`src/rtl/serial_adder_pkg.sv`:
```
// Shared definitions for the digit-serial adder: FSM state type and its encoding.
package serial_adder_pkg;

  localparam logic [1:0] ST_IDLE = 2'd0;
  localparam logic [1:0] ST_RUN  = 2'd1;
  localparam logic [1:0] ST_DONE = 2'd2;

  typedef enum logic [1:0] {
    IDLE = ST_IDLE,
    RUN  = ST_RUN,
    DONE = ST_DONE
  } state_t;

endpackage

```
`src/rtl/fa_cell.sv`:
```
// One-bit combinational full adder; chained DIGIT times to form the per-cycle digit adder.
module fa_cell (
  input  logic a,
  input  logic b,
  input  logic ci,
  output logic s,
  output logic co
);

  assign s  = a ^ b ^ ci;
  assign co = (a & b) | (ci & (a ^ b));

endmodule

```
`src/rtl/serial_adder.sv`:
```
// Digit-serial adder: adds DIGIT bits per cycle over WIDTH/DIGIT cycles, LSB digit first.
module serial_adder
  import serial_adder_pkg::*;
#(
  parameter int unsigned WIDTH = 8,
  parameter int unsigned DIGIT = 1
) (
  input  logic             clk,
  input  logic             rst,
  input  logic             start,
  input  logic [WIDTH-1:0] a,
  input  logic [WIDTH-1:0] b,
  input  logic             cin,
  output logic             busy,
  output logic             done,
  output logic [WIDTH-1:0] sum,
  output logic             cout,
  output logic             ovf
);

  localparam int unsigned STEPS = WIDTH / DIGIT;
  localparam int unsigned CW    = $clog2(STEPS + 1);

  state_t           r_state;
  logic [WIDTH-1:0] r_a;
  logic [WIDTH-1:0] r_b;
  logic [WIDTH-1:0] r_ps;
  logic             r_carry;
  logic [CW-1:0]    r_cnt;

  logic [DIGIT:0]   w_c;
  logic [DIGIT-1:0] w_s;
  logic [WIDTH-1:0] w_ps_next;
  logic             w_last;

  assign w_c[0] = r_carry;

  for (genvar g = 0; g < DIGIT; g++) begin : g_fa
    fa_cell u_fa (
      .a  (r_a[g]),
      .b  (r_b[g]),
      .ci (w_c[g]),
      .s  (w_s[g]),
      .co (w_c[g+1])
    );
  end

  // New digit enters at the MSB end; written as shifts so WIDTH == DIGIT needs no special slice.
  assign w_ps_next = (r_ps >> DIGIT) | (WIDTH'(w_s) << (WIDTH - DIGIT));
  assign w_last    = (r_cnt == CW'(STEPS - 1));

  always_ff @(posedge clk) begin
    if (rst) begin
      r_state <= IDLE;
      r_a     <= '0;
      r_b     <= '0;
      r_ps    <= '0;
      r_carry <= 1'b0;
      r_cnt   <= '0;
      busy    <= 1'b0;
      done    <= 1'b0;
      sum     <= '0;
      cout    <= 1'b0;
      ovf     <= 1'b0;
    end else begin
      case (r_state)
        IDLE: begin
          if (start) begin
            r_a     <= a;
            r_b     <= b;
            r_carry <= cin;
            r_ps    <= '0;
            r_cnt   <= '0;
            busy    <= 1'b1;
            r_state <= RUN;
          end
        end
        RUN: begin
          r_a     <= r_a >> DIGIT;
          r_b     <= r_b >> DIGIT;
          r_carry <= w_c[DIGIT];
          r_ps    <= w_ps_next;
          r_cnt   <= r_cnt + CW'(1);
          if (w_last) begin
            // w_c[DIGIT-1] is the carry into the operand MSB on the final digit.
            sum     <= w_ps_next;
            cout    <= w_c[DIGIT];
            ovf     <= w_c[DIGIT] ^ w_c[DIGIT-1];
            busy    <= 1'b0;
            done    <= 1'b1;
            r_state <= DONE;
          end
        end
        DONE: begin
          done    <= 1'b0;
          r_state <= IDLE;
        end
        default: r_state <= IDLE;
      endcase
    end
  end

endmodule

```
`config.mk`:
```
export PLATFORM = ihp-sg13g2
export DESIGN_NAME = serial_adder
export DESIGN_NICKNAME = d
export VERILOG_FILES = /design/src/rtl/serial_adder_pkg.sv /design/src/rtl/fa_cell.sv /design/src/rtl/serial_adder.sv
export SDC_FILE = /design/constraint.sdc
export NUM_CORES = 1
export LEC_CHECK = 0
export ABC_AREA = 1
export BUFFER_PORTS_ARGS = -buffer_cell sg13g2_buf_2
export CAP_MARGIN = 20
export CORE_MARGIN = 20
export CORE_UTILIZATION = 45
export CTS_CLUSTER_DIAMETER = 120
export DETAILED_ROUTE_END_ITERATION = 16
export GPL_ROUTABILITY_DRIVEN = 1
export MAX_ROUTING_LAYER = Metal4
export PLACE_DENSITY = 0.79
export RECOVER_POWER = 100
export SETUP_SLACK_MARGIN = 0.05
export SYNTH_ARGS = -nofsm -noshare
export SYNTH_HDL_FRONTEND = slang
export SYNTH_SLANG_ARGS = --single-unit
export TNS_END_PERCENT = 10
```
`constraint.sdc`:
```
create_clock -name clk -period 2.1 [get_ports clk]
set_input_delay 0 -clock clk [delete_from_list [all_inputs] [get_ports clk]]
set_output_delay 0 -clock clk [all_outputs]
set_load 0.01 [all_outputs]
```
# Word-level counts from Yosys, hierarchy flattened
# Index checks and enable logic that the tools add are counted.
# totals
inputBits	20
wordCells	50
register_bits	43
# classes
eq_ne	5
addsub	1
n_bitwise	7
reduce_logical	8
mux	18
# ops
cell	count
$pmux 8 s2	3
$mux 8	3
$or 7x8->8	1
$pmux 4 s2	1
$reduce_and 2->1	4
$pmux 1 s2	3
$add 4x1->4 const B	1
$eq 4x3->1 const B	1
$mux 1	4
$mux 2	2
$mux 4	1
$ne 2x2->1 const B	2
$pmux 2 s2	1
$reduce_bool 2->1	2
$reduce_and 3->1	1
$xor 1x1->1	3
$and 1x1->1	2
$eq 2x1->1 const B	1
$eq 2x2->1 const B	1
$logic_not 2->1	1
$or 1x1->1	1

# Logic depth before layout (Yosys ltp)
# Gate-level depths: netlist (run 1).
# depth
depth_word	4
mapped_depth	7

# Modules after synthesis
# From an unflattened synthesis (run 1), not the netlist that was laid out.
# unflattened
cells_unflattened	248
area_unflattened_um2	3835.4
# by_module_without_submodules
mod	n_inst	seq_area_each_um2	cells_per_inst	area_per_inst_um2
serial_adder	1	2057.5	237	3746.5
fa_cell	1	0.0	11	88.9

# Worst setup path before layout (run 1)
# OpenSTA, ideal clock, no wires.
# synth_timing
path_type	flip-flop to flip-flop
start	register r_state[0]
end	register r_b[5]
path_stages_with_launch	7
arrival_ns	0.776
slack_ns	1.195
t_required_ns	1.971
cell_sequence	dfrbpq_1 > o21ai_1 > buf_2 > nor2_1 > buf_2 > nand2_1 > o21ai_1
# synth_via
elab_chain_cells	3
word_cells_on_any_way	6
# synth_lines
item	line_no	source
start: declaration	serial_adder.sv:24	state_t r_state;
start signal: assignment	serial_adder.sv:54	r_state <= IDLE;
start signal: assignment	serial_adder.sv:75	r_state <= RUN;
start signal: assignment	serial_adder.sv:91	r_state <= DONE;
$eq 2x1->1 or $logic_not 2->1 (tied branches)	serial_adder.sv:66	case (r_state)
$reduce_bool 2->1 (no line) or $ne 2x2->1 (tied branches)	-	
$reduce_and 2->1 (no line)	-	
end signal: assignment	serial_adder.sv:80	r_b <= r_b >> DIGIT;
end: declaration	serial_adder.sv:26	logic [WIDTH-1:0] r_b;
# Several ways; a longest one is shown, not always the timed one.
# A chain may end at the register's enable or synchronous reset.

# Final worst setup path (run 1)
# layout_timing
start	register r_state[1]
end	register sum[6]
# layout_via
elab_chain_cells	2
# layout_lines
item	line_no	source
$eq 2x1->1	serial_adder.sv:66	
$reduce_and 2->1 (no line)	-	
end signal: assignment	serial_adder.sv:86	sum <= w_ps_next;
end: declaration	serial_adder.sv:16	output logic [WIDTH-1:0] sum,
# No other way between the ends.

==> results of run 1 <==
==> flip-flops by register name, summed over array words and instances (netlist names) <==
name and cells:
r_a 8, r_b 8, sum 8, r_ps 7, r_cnt 4, r_state 2
busy 1, cout 1, done 1, ovf 1, r_carry 1
==> critical path, cell delays in order, from the launching register on <==
cell	delay [ns]
dfrbpq_1	0.20
inv_1	0.06
nand2_1	0.14
inv_1	0.20
nand3_1	0.35
buf_1	0.21
nand2_1	0.06
nand2_1	0.05
nor2_1	0.05
==> layout by cell type (no fill, tap or decap), drive strengths merged <==
cell type / n
nand2b: 9
nor2: 18
dlygate4sd3: 4
inv: 39
nor2b: 9
nand3: 5
a21oi: 8
buf: 51
nor3: 3
xnor2: 1
dfrbpq: 42
o21ai: 37
a22oi: 5
nand2: 65
tiehi: 42
==> per-layer routing <==
| metal | track usage, % | share of wire (%) | vias up |
|---|---|---|---|
| Metal1 | - | - | 939 |
| Metal2 | 13.7 | 55 | 693 |
| Metal3 | 7.82 | 43 | 15 |
| Metal4 | 0 | 1.8 | 0 |
| Metal5 | - | 0 | - |
==> stage by stage <==
step | utilization [%] | total power, mW | worst slack [ns] | cells
finish | 56.7 | 1.61 | 0.682 | 338
global route | 56.7 | 1.67 | 0.512 | 338
CTS | 57.2 | 1.62 | 0.845 | 338
detailed placement | 54.2 | 1.27 | 0.858 | 319
global placement | 54.2 | 1.27 | 0.905 | 319
floorplan | - | 1.23 | 1.19 | 286
==> power breakdown <==
part | switching (mW) | internal (mW)
clock network | 0.182 | 0.166
logic | 0.0811 | 0.0431
registers | 0.0105 | 1.12
==> repair_timing <==
action,4_1_cts,5_1_grt
hold buffers,4,0
gates resized for setup,0,0
endpoints found under the setup margin,0,0
endpoints found under the hold margin,4,0
==> path summary, 6_finish.rpt <==
check / endpoint / slack (ns) / cells past startpoint
max: sum[6] / 0.68 / 8
min: r_b[1] / 0.007 / 5
min reg2reg: r_cnt[2] / 0.30 / 2
max reg2reg: sum[6] / 0.68 / 8
==> kinds of logic (layout without fill, tap and decap cells) <==
logic type	Yosys count	count (layout)	synth area share, %
other	1	42	0.199
AO/OA/AOI/OAI	50	50	12.7
buffers and inverters	42	94	7.25
XOR/XNOR	1	1	0.397
flip-flops	42	42	56.3
AND/OR/NAND/NOR	109	109	23.2
==> final cells by class <==
class,instances,share of cell area (%)
Clock buffer,9,2.95
Clock inverter,6,0.738
Inverter,33,4.06
Multi-Input combinational cell,160,29.7
Sequential cell,42,46.5
Tie cell,42,6.89
Timing Repair Buffer,46,9.11
==> cell usage after synthesis <==
library cell | number | area share [%]
nand2_1 | 63 | 13
dfrbpq_1 | 42 | 56
o21ai_1 | 37 | 9.2
inv_1 | 31 | 4.6
nor2_1 | 18 | 3.6
nand2b_1 | 9 | 2.2
nor2b_1 | 9 | 2.2
a21oi_1 | 8 | 2.0
a22oi_1 | 5 | 1.5
buf_1 | 5 | 0.99
nand3_1 | 5 | 1.2
buf_2 | 3 | 0.75
nor3_1 | 3 | 0.75
nand2_2 | 2 | 0.60
buf_4 | 1 | 0.40
inv_2 | 1 | 0.20
inv_4 | 1 | 0.30
tiehi | 1 | 0.20
xnor2_1 | 1 | 0.40
==> tab_implementation.tex, run 1 <==
\begin{tabular}{lr}
\hline
Metric & Value \\
\hline
\multicolumn{2}{l}{\textbf{Status}} \\
Run status & finished, final reports clean \\
\multicolumn{2}{l}{\textbf{Routing}} \\
Count of TritonRoute iterations in the first routing pass & 4 \\
Overall via count from detail\_route & 1647 \\
Metal3 Wirelength & 2560 um \\
Remaining number of nets flagged by the antenna check after routing & 0 \\
Total wire length & 5950 um \\
Drt via density & 4.87 \\
Post-route Metal2 wirelength & 3290 um \\
Count of unresolved DRC violations after routing & 0 \\
Wire length on Metal4 & 105 um \\
Violation count after the first detailed-route iteration & 60 \\
Detail-routed net length per standard cell & 17.6 um \\
\multicolumn{2}{l}{\textbf{Floorplan}} \\
Vertical die dimension & 130 um \\
Tap cell instance count & 0 \\
FP Rows & 23 \\
Num ports & 32 \\
Placeable core region & 7800 um2 \\
Die footprint & 16900 um2 \\
Die extent in x & 130 um \\
Initial Util & 46.8\% \\
\multicolumn{2}{l}{\textbf{Global routing}} \\
Pin count of the biggest net entering global routing & 9 \\
Total track usage & 7.24\% \\
Global-route wire length before repair & 9810 um \\
Initial antenna violation count & 0 \\
Via count of the first global-routing pass & 1691 \\
Overflow after GRT & 0 \\
\multicolumn{2}{l}{\textbf{Setup path}} \\
Crit path launch & r\_state[1] \\
Required time of the worst setup path & 2.21 ns \\
CP Max Fanout & 8 \\
Setup CP Type & register to register \\
Kind of start point of the critical path & register \\
Kind of end point of the critical path & register \\
Data arrival at the endpoint of the critical path & 1.53 ns \\
Worst reg2reg startpoint & r\_state[1] \\
\multicolumn{2}{l}{\textbf{Power}} \\
Cell Pwr Density & 363 nW/um2 \\
Standby leakage power & 229 nW \\
Peak supply drop & 2880 uV \\
\multicolumn{2}{l}{\textbf{Timing}} \\
Clock Skews & 0.00455 ns \\
RSZ-0062 raised after global routing & no \\
Final worst path period need & 1.42 ns \\
Max frequency & 705 MHz \\
Pins over their fanout limit & 0 \\
Pin slew with the least headroom to its limit & 0.450 ns \\
Worst-case hold slack & 0.00675 ns \\
Final hold viol count & 0 \\
Final period utilization & 67.5\% \\
Final total negative setup slack & 0 ns \\
Setup violations, final & 0 \\
Number of max-slew violations in the final report & 0 \\
Worst slew margin & 82.0\% \\
\multicolumn{2}{l}{\textbf{Clocking}} \\
Reg clk slew, reported paths & 0.04 ns \\
Clock Sink Count & 42 \\
Clock Tree Root & buf\_4 \\
Deepest level of the CTS H-tree & 3 \\
Worst-Skew Late Latency & 0.23 ns \\
\# Post-CTS Setup Buffers & 0 \\
Clk buf depth & 2 \\
Clock tree from TritonCTS & built \\
Number of buffers inserted during clock tree synthesis & 9 \\
\multicolumn{2}{l}{\textbf{Place}} \\
Final weighted congestion in routability-driven placement & 0.604 \\
Count of buffers inserted at the top-level ports & 31 \\
Placed cell areas & 4230 um2 \\
Detailed Place HPWL & 4490 um \\
\multicolumn{2}{l}{\textbf{Yosys}} \\
Number of library cell types mapped by synthesis & 19 \\
Number of register bits inferred by synthesis & 42 \\
Number of warnings reported in the yosys synthesis log & 1 \\
Portion of the post-synthesis area used by sequential elements & 56.3\% \\
Synthesized instance count & 245 \\
Total standard cell area after synthesis & 3650 um2 \\
Synth Area per Inst & 14.9 um2 \\
\multicolumn{2}{l}{\textbf{Min path}} \\
Min-delay worst type & input pin to register \\
Hold\_sp & b[1] \\
\multicolumn{2}{l}{\textbf{Finish}} \\
Layout filler cell count & 436 \\
Area of combinational cells with multiple inputs & 1320 um2 \\
Number of diodes & 0 \\
Storage cell area & 2060 um2 \\
Final net count & 354 \\
Final std cell area, no fill & 4420 um2 \\
Syn-to-layout area delta & 21.1\% \\
Fraction of final layout cells with drive strength greater than 1 & 7.99\% \\
\multicolumn{2}{l}{\textbf{Flow run}} \\
Number of max-capacitance violations reported & 0 \\
\hline
\end{tabular}
No activity file was read; power rests on OpenSTA's default activity.
==> inputs of run 2 (changes only) <==
==> constraint.sdc (replaced) <==
create_clock -name clk -period 1.4 [get_ports clk]
set_input_delay 0 -clock clk [delete_from_list [all_inputs] [get_ports clk]]
set_output_delay 0 -clock clk [all_outputs]
set_load 0.01 [all_outputs]
==> run 2 against run 1 <==
Register-to-register slack worse by 0.46 ns. Critical path depth is 2 lower. Utilization is 0.16 points higher. Largest power group unchanged.
==> tab_implementation.tex, run 2 (synthesized netlist as in run 1, its figures left out) <==
\begin{tabular}{lr}
\hline
Metric & Value \\
\hline
\multicolumn{2}{l}{\textbf{Routing}} \\
Count of unresolved DRC violations after routing & 0 (unchanged) \\
Remaining number of nets flagged by the antenna check after routing & 0 (unchanged) \\
Violation count after the first detailed-route iteration & 51 (-15\%) \\
Detail-routed net length per standard cell & 16.9 um (-4.3\%) \\
Drt via density & 4.84 (-0.65\%) \\
Overall via count from detail\_route & 1646 (-0.061\%) \\
Count of TritonRoute iterations in the first routing pass & 4 (unchanged) \\
Total wire length & 5730 um (-3.8\%) \\
\multicolumn{2}{l}{\textbf{Floorplan}} \\
Die extent in x & 130 um (unchanged) \\
Initial Util & 46.8\% (unchanged) \\
Num ports & 32 (unchanged) \\
Tap cell instance count & 0 (unchanged) \\
Die footprint & 16900 um2 (unchanged) \\
Vertical die dimension & 130 um (unchanged) \\
FP Rows & 23 (unchanged) \\
Placeable core region & 7800 um2 (unchanged) \\
\multicolumn{2}{l}{\textbf{Power}} \\
Standby leakage power & 224 nW (-2.0\%) \\
Cell Pwr Density & 543 nW/um2 (+49\%) \\
Peak supply drop & 6270 uV (+120\%) \\
\multicolumn{2}{l}{\textbf{Finish}} \\
Fraction of final layout cells with drive strength greater than 1 & 8.53\% (+0.54 points) \\
Final net count & 356 (+0.56\%) \\
Commonest cells after routing, fill and taps aside & 65 x nand2\_1, 42 x dfrbpq\_1, 42 x tiehi \\
Post-Route Utilization & 56.8\% (+0.16 points) \\
Layout filler cell count & 467 (+7.1\%) \\
Final std cell area, no fill & 4440 um2 (+0.29\%) \\
Top flop regs & r\_a (8), r\_b (8), sum (8) \\
Most frequent standard cell in the layout excluding fill and tap cells & nand2\_1 \\
Number of diodes & 0 (unchanged) \\
Syn-to-layout area delta & 21.5\% \\
\multicolumn{2}{l}{\textbf{Clocking}} \\
Clock tree from TritonCTS & built \\
\# Post-CTS Setup Buffers & 0 (unchanged) \\
Reg clk slew, reported paths & 0.05 ns (about the same) \\
Clock Tree Root & buf\_4 \\
Clk buf depth & 2 (unchanged) \\
Clock Sink Count & 42 (unchanged) \\
Deepest level of the CTS H-tree & 3 (unchanged) \\
CTS resizes & 0 (unchanged) \\
Number of buffers inserted during clock tree synthesis & 9 (unchanged) \\
Worst-Skew Late Latency & 0.23 ns (about the same) \\
\multicolumn{2}{l}{\textbf{Global routing}} \\
Global-route wire length before repair & 9460 um (-3.6\%) \\
Initial antenna violation count & 0 (unchanged) \\
Pin count of the biggest net entering global routing & 9 (unchanged) \\
Overflow after GRT & 0 (unchanged) \\
Via count of the first global-routing pass & 1705 (+0.83\%) \\
Total track usage & 6.90\% (-0.34 points) \\
\multicolumn{2}{l}{\textbf{Setup path}} \\
CP Max Fanout & 8 (unchanged) \\
Reg2reg path depth & 6 (-2) \\
End point of the critical path & r\_b[4] \\
Required time of the worst setup path & 1.49 ns (-0.72 ns) \\
Setup CP Type & register to register \\
Data arrival at the endpoint of the critical path & 1.27 ns (-0.26 ns) \\
Kind of end point of the critical path & register \\
Destination of the worst register-to-register timing path & r\_b[4] \\
Crit path launch & r\_state[0] \\
Kind of start point of the critical path & register \\
Worst reg2reg startpoint & r\_state[0] \\
Flop-to-flop setup slack & 0.22 ns (-0.46 ns) \\
\multicolumn{2}{l}{\textbf{Status}} \\
Run status & finished, final reports clean \\
\multicolumn{2}{l}{\textbf{Flow run}} \\
Number of max-capacitance violations reported & 0 (unchanged) \\
\multicolumn{2}{l}{\textbf{Timing}} \\
Pin slew with the least headroom to its limit & 0.250 ns (-0.200 ns) \\
Max frequency & 848 MHz (+20\%) \\
Final worst path period need & 1.18 ns (-0.239 ns) \\
Setup violations, final & 0 (unchanged) \\
RSZ-0062 raised after global routing & no \\
Clock Skews & 0.00410 ns (-0.000456 ns) \\
Pins over their fanout limit & 0 (unchanged) \\
Final total negative setup slack & 0 ns (unchanged) \\
Number of max-slew violations in the final report & 0 (unchanged) \\
Final hold viol count & 0 (unchanged) \\
Worst-case hold slack & 0.0186 ns (+0.0119 ns) \\
Worst slew margin & 90.0\% (+8.0 points) \\
Final period utilization & 84.2\% (+17 points) \\
\multicolumn{2}{l}{\textbf{Place}} \\
Count of buffers inserted at the top-level ports & 31 (unchanged) \\
Detailed Place HPWL & 4530 um (+0.80\%) \\
Final weighted congestion in routability-driven placement & 0.594 (-1.7\%) \\
Placed cell areas & 4260 um2 (+0.56\%) \\
\multicolumn{2}{l}{\textbf{Min path}} \\
Min-delay worst type & input pin to register \\
Hold\_sp & b[1] \\
\hline
\end{tabular}
[run 2: cell count changes in the layout (fill, tap and decap cells not counted), sizes merged]
cell / delta
buf: +3
dlygate4sd3: -1
[run 2: per-stage QoR]
step | instances | setup slack (ns) | power [mW]
4_1_cts | 340 | 0.316 | 2.43
3_3_place_gp | 322 | 0.363 | 1.90
3_5_place_dp | 322 | 0.337 | 1.90
2_1_floorplan | 286 | 0.495 | 1.85
5_1_grt | 340 | 0.0938 | 2.50
6_report | 340 | 0.221 | 2.41
[run 2: layout make-up]
cell class | instances | area [um2] | area share [%]
Sequential cell | 42 | 2060 | 46.4
Timing Repair Buffer | 48 | 408 | 9.20
Clock inverter | 6 | 32.7 | 0.736
Clock buffer | 9 | 131 | 2.94
Inverter | 33 | 187 | 4.21
Multi-Input combinational cell | 160 | 1320 | 29.7
Tie cell | 42 | 305 | 6.87
[run 2: metal layers]
metal | vias to the layer above | routed length, um | GRT usage [%]
Metal5 | - | 0 | -
Metal4 | 0 | 97 | 0
Metal3 | 16 | 2420 | 7.34
Metal2 | 687 | 3210 | 13.2
Metal1 | 943 | - | -
[run 2: worst max-delay path, stage by stage (launching register included)]
cell	delay (ns)
dfrbpq_1	0.22
nand2_1	0.24
buf_1	0.18
buf_1	0.15
o21ai_1	0.11
nand2_1	0.08
o21ai_1	0.07
[run 2: what timing repair did]
| action | CTS | global route |
|---|---|---|
| hold buffers | 3 | 0 |
| setup endpoints to repair | 0 | 0 |
| endpoints found under the hold margin | 3 | 0 |
[run 2: report_power, final]
part | switching (mW) | internal (mW)
clock network | 0.271 | 0.249
logic | 0.121 | 0.0644
registers | 0.0158 | 1.69
total | 0.408 | 2.00
[run 2: how the worst min path moves through the flow]
stage,slack (ns),end,cells past startpoint
6_report,0.02,r_b[1],5
5_1_grt,0.01,r_carry,3
4_1_cts,0.007,r_a[6],5
3_5_place_dp,0.18,r_b[7],3
3_3_place_gp,0.17,r_a[7],3
2_1_floorplan,0.1,r_a[7],2
==> inputs of run 3 (changes only) <==
==> constraint.sdc (replaced) <==
create_clock -name clk -period 1.2 [get_ports clk]
set_input_delay 0 -clock clk [delete_from_list [all_inputs] [get_ports clk]]
set_output_delay 0 -clock clk [all_outputs]
set_load 0.01 [all_outputs]
==> run 3 against run 2 <==
Die area did not move. Sequential power up 17%. Non-clock buffer count increased by 2. Utilization rose by 0.23 points. First-iteration DRC count grew 63%. Global-route usage grew 0.36 points.
==> tab_implementation.tex, run 3 (synthesized netlist as in run 1, its figures left out) <==
\begin{tabular}{lr}
\hline
Metric & Value \\
\hline
\multicolumn{2}{l}{\textbf{Routing}} \\
Overall via count from detail\_route & 1697 (+3.1\%) \\
Drt via density & 4.96 (+2.5\%) \\
Total wire length & 6140 um (+7.2\%) \\
Count of unresolved DRC violations after routing & 0 (unchanged) \\
Detail-routed net length per standard cell & 18.0 um (+6.6\%) \\
Count of TritonRoute iterations in the first routing pass & 4 (unchanged) \\
Violation count after the first detailed-route iteration & 83 (+63\%) \\
Remaining number of nets flagged by the antenna check after routing & 0 (unchanged) \\
\multicolumn{2}{l}{\textbf{Clocking}} \\
Reg clk slew, reported paths & 0.05 ns (about the same) \\
CTS resizes & 0 (unchanged) \\
Clock tree from TritonCTS & built \\
\# Post-CTS Setup Buffers & 0 (unchanged) \\
Hold-fix buffers, CTS & 3 (unchanged) \\
Clock Sink Count & 42 (unchanged) \\
Number of buffers inserted during clock tree synthesis & 9 (unchanged) \\
Worst-Skew Late Latency & 0.23 ns (about the same) \\
Deepest level of the CTS H-tree & 3 (unchanged) \\
Clock Tree Root & buf\_4 \\
Clk buf depth & 2 (unchanged) \\
\multicolumn{2}{l}{\textbf{Floorplan}} \\
Die footprint & 16900 um2 (unchanged) \\
Vertical die dimension & 130 um (unchanged) \\
Die extent in x & 130 um (unchanged) \\
Initial Util & 46.8\% (unchanged) \\
Num ports & 32 (unchanged) \\
Placeable core region & 7800 um2 (unchanged) \\
Tap cell instance count & 0 (unchanged) \\
FP Rows & 23 (unchanged) \\
\multicolumn{2}{l}{\textbf{Finish}} \\
Fraction of final layout cells with drive strength greater than 1 & 8.77\% (+0.24 points) \\
Final net count & 358 (+0.56\%) \\
Storage cell area & 2060 um2 (unchanged) \\
Number of diodes & 0 (unchanged) \\
Top flop regs & r\_a (8), r\_b (8), sum (8) \\
Commonest cells after routing, fill and taps aside & 64 x nand2\_1, 42 x dfrbpq\_1, 42 x tiehi \\
Layout filler cell count & 453 (-3.0\%) \\
Post-Route Utilization & 57.1\% (+0.23 points) \\
Most frequent standard cell in the layout excluding fill and tap cells & nand2\_1 \\
Syn-to-layout area delta & 22.0\% \\
Area of combinational cells with multiple inputs & 1320 um2 (+0.28\%) \\
\multicolumn{2}{l}{\textbf{Power}} \\
Clock Power Share & 22.0\% (+0.4 points) \\
Total power draw & 2.83 mW (+18\%) \\
Share of power burned in combinational logic & 7.9\% (+0.2 points) \\
Standby leakage power & 223 nW (-0.39\%) \\
Peak supply drop & 4030 uV (-36\%) \\
Switching power as a share of total power & 17.5\% (+0.60 points) \\
Switch Pwr & 0.496 mW (+22\%) \\
Cell Pwr Density & 636 nW/um2 (+17\%) \\
P\_int & 2.34 mW (+17\%) \\
Relative contribution of sequential cells to total power & 70.1\% (-0.6 points) \\
\multicolumn{2}{l}{\textbf{Place}} \\
Detailed Place HPWL & 4800 um (+5.9\%) \\
Final weighted congestion in routability-driven placement & 0.605 (+2.0\%) \\
Count of buffers inserted at the top-level ports & 31 (unchanged) \\
\multicolumn{2}{l}{\textbf{Global routing}} \\
Overflow after GRT & 0 (unchanged) \\
Initial antenna violation count & 0 (unchanged) \\
Total track usage & 7.26\% (+0.36 points) \\
Via count of the first global-routing pass & 1710 (+0.29\%) \\
Pin count of the biggest net entering global routing & 9 (unchanged) \\
Global-route wire length before repair & 9960 um (+5.3\%) \\
\multicolumn{2}{l}{\textbf{Min path}} \\
Min-delay worst type & input pin to register \\
\multicolumn{2}{l}{\textbf{Status}} \\
Run status & finished, final reports clean \\
\multicolumn{2}{l}{\textbf{Timing}} \\
Final hold viol count & 0 (unchanged) \\
Pins over their fanout limit & 0 (unchanged) \\
RSZ-0062 raised after global routing & no \\
Final period utilization & 90.2\% (+6.0 points) \\
Number of max-slew violations in the final report & 0 (unchanged) \\
Worst slew margin & 90.7\% (+0.63 points) \\
Final worst path period need & 1.08 ns (-0.0967 ns) \\
Clock Skews & 0.00629 ns (+0.00219 ns) \\
Max frequency & 924 MHz (+8.9\%) \\
Final total negative setup slack & 0 ns (unchanged) \\
Setup violations, final & 0 (unchanged) \\
Pin slew with the least headroom to its limit & 0.234 ns (-0.0158 ns) \\
\multicolumn{2}{l}{\textbf{Setup path}} \\
Kind of start point of the critical path & register \\
Kind of end point of the critical path & register \\
Setup CP Type & register to register \\
Most used cell along the critical path & o21ai\_1 \\
CP Max Fanout & 8 (unchanged) \\
Critical-path cell list & o21ai\_1, nand2\_1, buf\_1, o21ai\_1 \\
Required time of the worst setup path & 1.30 ns (-0.19 ns) \\
Data arrival at the endpoint of the critical path & 1.18 ns (-0.09 ns) \\
Flop-to-flop setup slack & 0.12 ns (-0.10 ns) \\
Library cell contributing the largest single delay on the critical path & nand2\_1 \\
Crit path largest cell delay & 0.25 ns (about the same) \\
\multicolumn{2}{l}{\textbf{Flow run}} \\
Number of max-capacitance violations reported & 0 (unchanged) \\
\hline
\end{tabular}
-- run 3: changes by cell type in the layout (fill, tap and decap cells not counted), sizes merged --
cell | before | now
buf | 54 | 56
-- run 3: layout make-up --
class	instances	area share (%)
clock inverter	6	0.733
tie	42	6.84
inverter	33	4.15
timing repair buffer	50	9.53
multi-input combinational	160	29.6
sequential	42	46.2
clock buffer	9	2.93
-- run 3: through the flow --
stage / hold slack [ns] / worst slack (ns) / area [um2] / std cells
final: 0.0148 / 0.118 / 4450 / 342
after global placement: 0.167 / 0.246 / 4270 / 324
after CTS: 0.00291 / 0.176 / 4490 / 342
after floorplan: 0.0994 / 0.295 / 3950 / 286
after detailed placement: 0.180 / 0.193 / 4270 / 324
after global routing: 0.0124 / 0.0354 / 4450 / 342
-- run 3: worst max-delay path: cells and delay by family (launching register included) --
kind / cells / cell delay, ns
compound gates: 2 / 0.28
buf+inv: 1 / 0.20
flops: 1 / 0.22
simple gates: 1 / 0.25
-- run 3: final timing paths --
| kind | from | to | depth (start not counted) |
|---|---|---|---|
| hold reg to reg | r_cnt[1] | r_cnt[1] | 2 |
| hold / removal | b[4] | r_b[4] | 5 |
| setup / recovery | r_state[0] | r_b[0] | 4 |
| setup reg to reg | r_state[0] | r_b[0] | 4 |
-- run 3: power by group through the flow --
stage / combinational, mW / clock, mW / sequential [mW]
detailed placement: 0.215 / 0 / 2.01
CTS: 0.223 / 0.646 / 1.99
global route: 0.255 / 0.696 / 1.99
floorplan: 0.149 / 0 / 2.01
global placement: 0.210 / 0 / 2.01
finish: 0.223 / 0.623 / 1.99
-- run 3: layer usage --
layer	wire [um]	vias to the layer above	global-route usage, %
Metal1	-	949	-
Metal2	3480	732	14.1
Metal3	2560	16	7.55
Metal4	110	0	0
Metal5	0	-	-
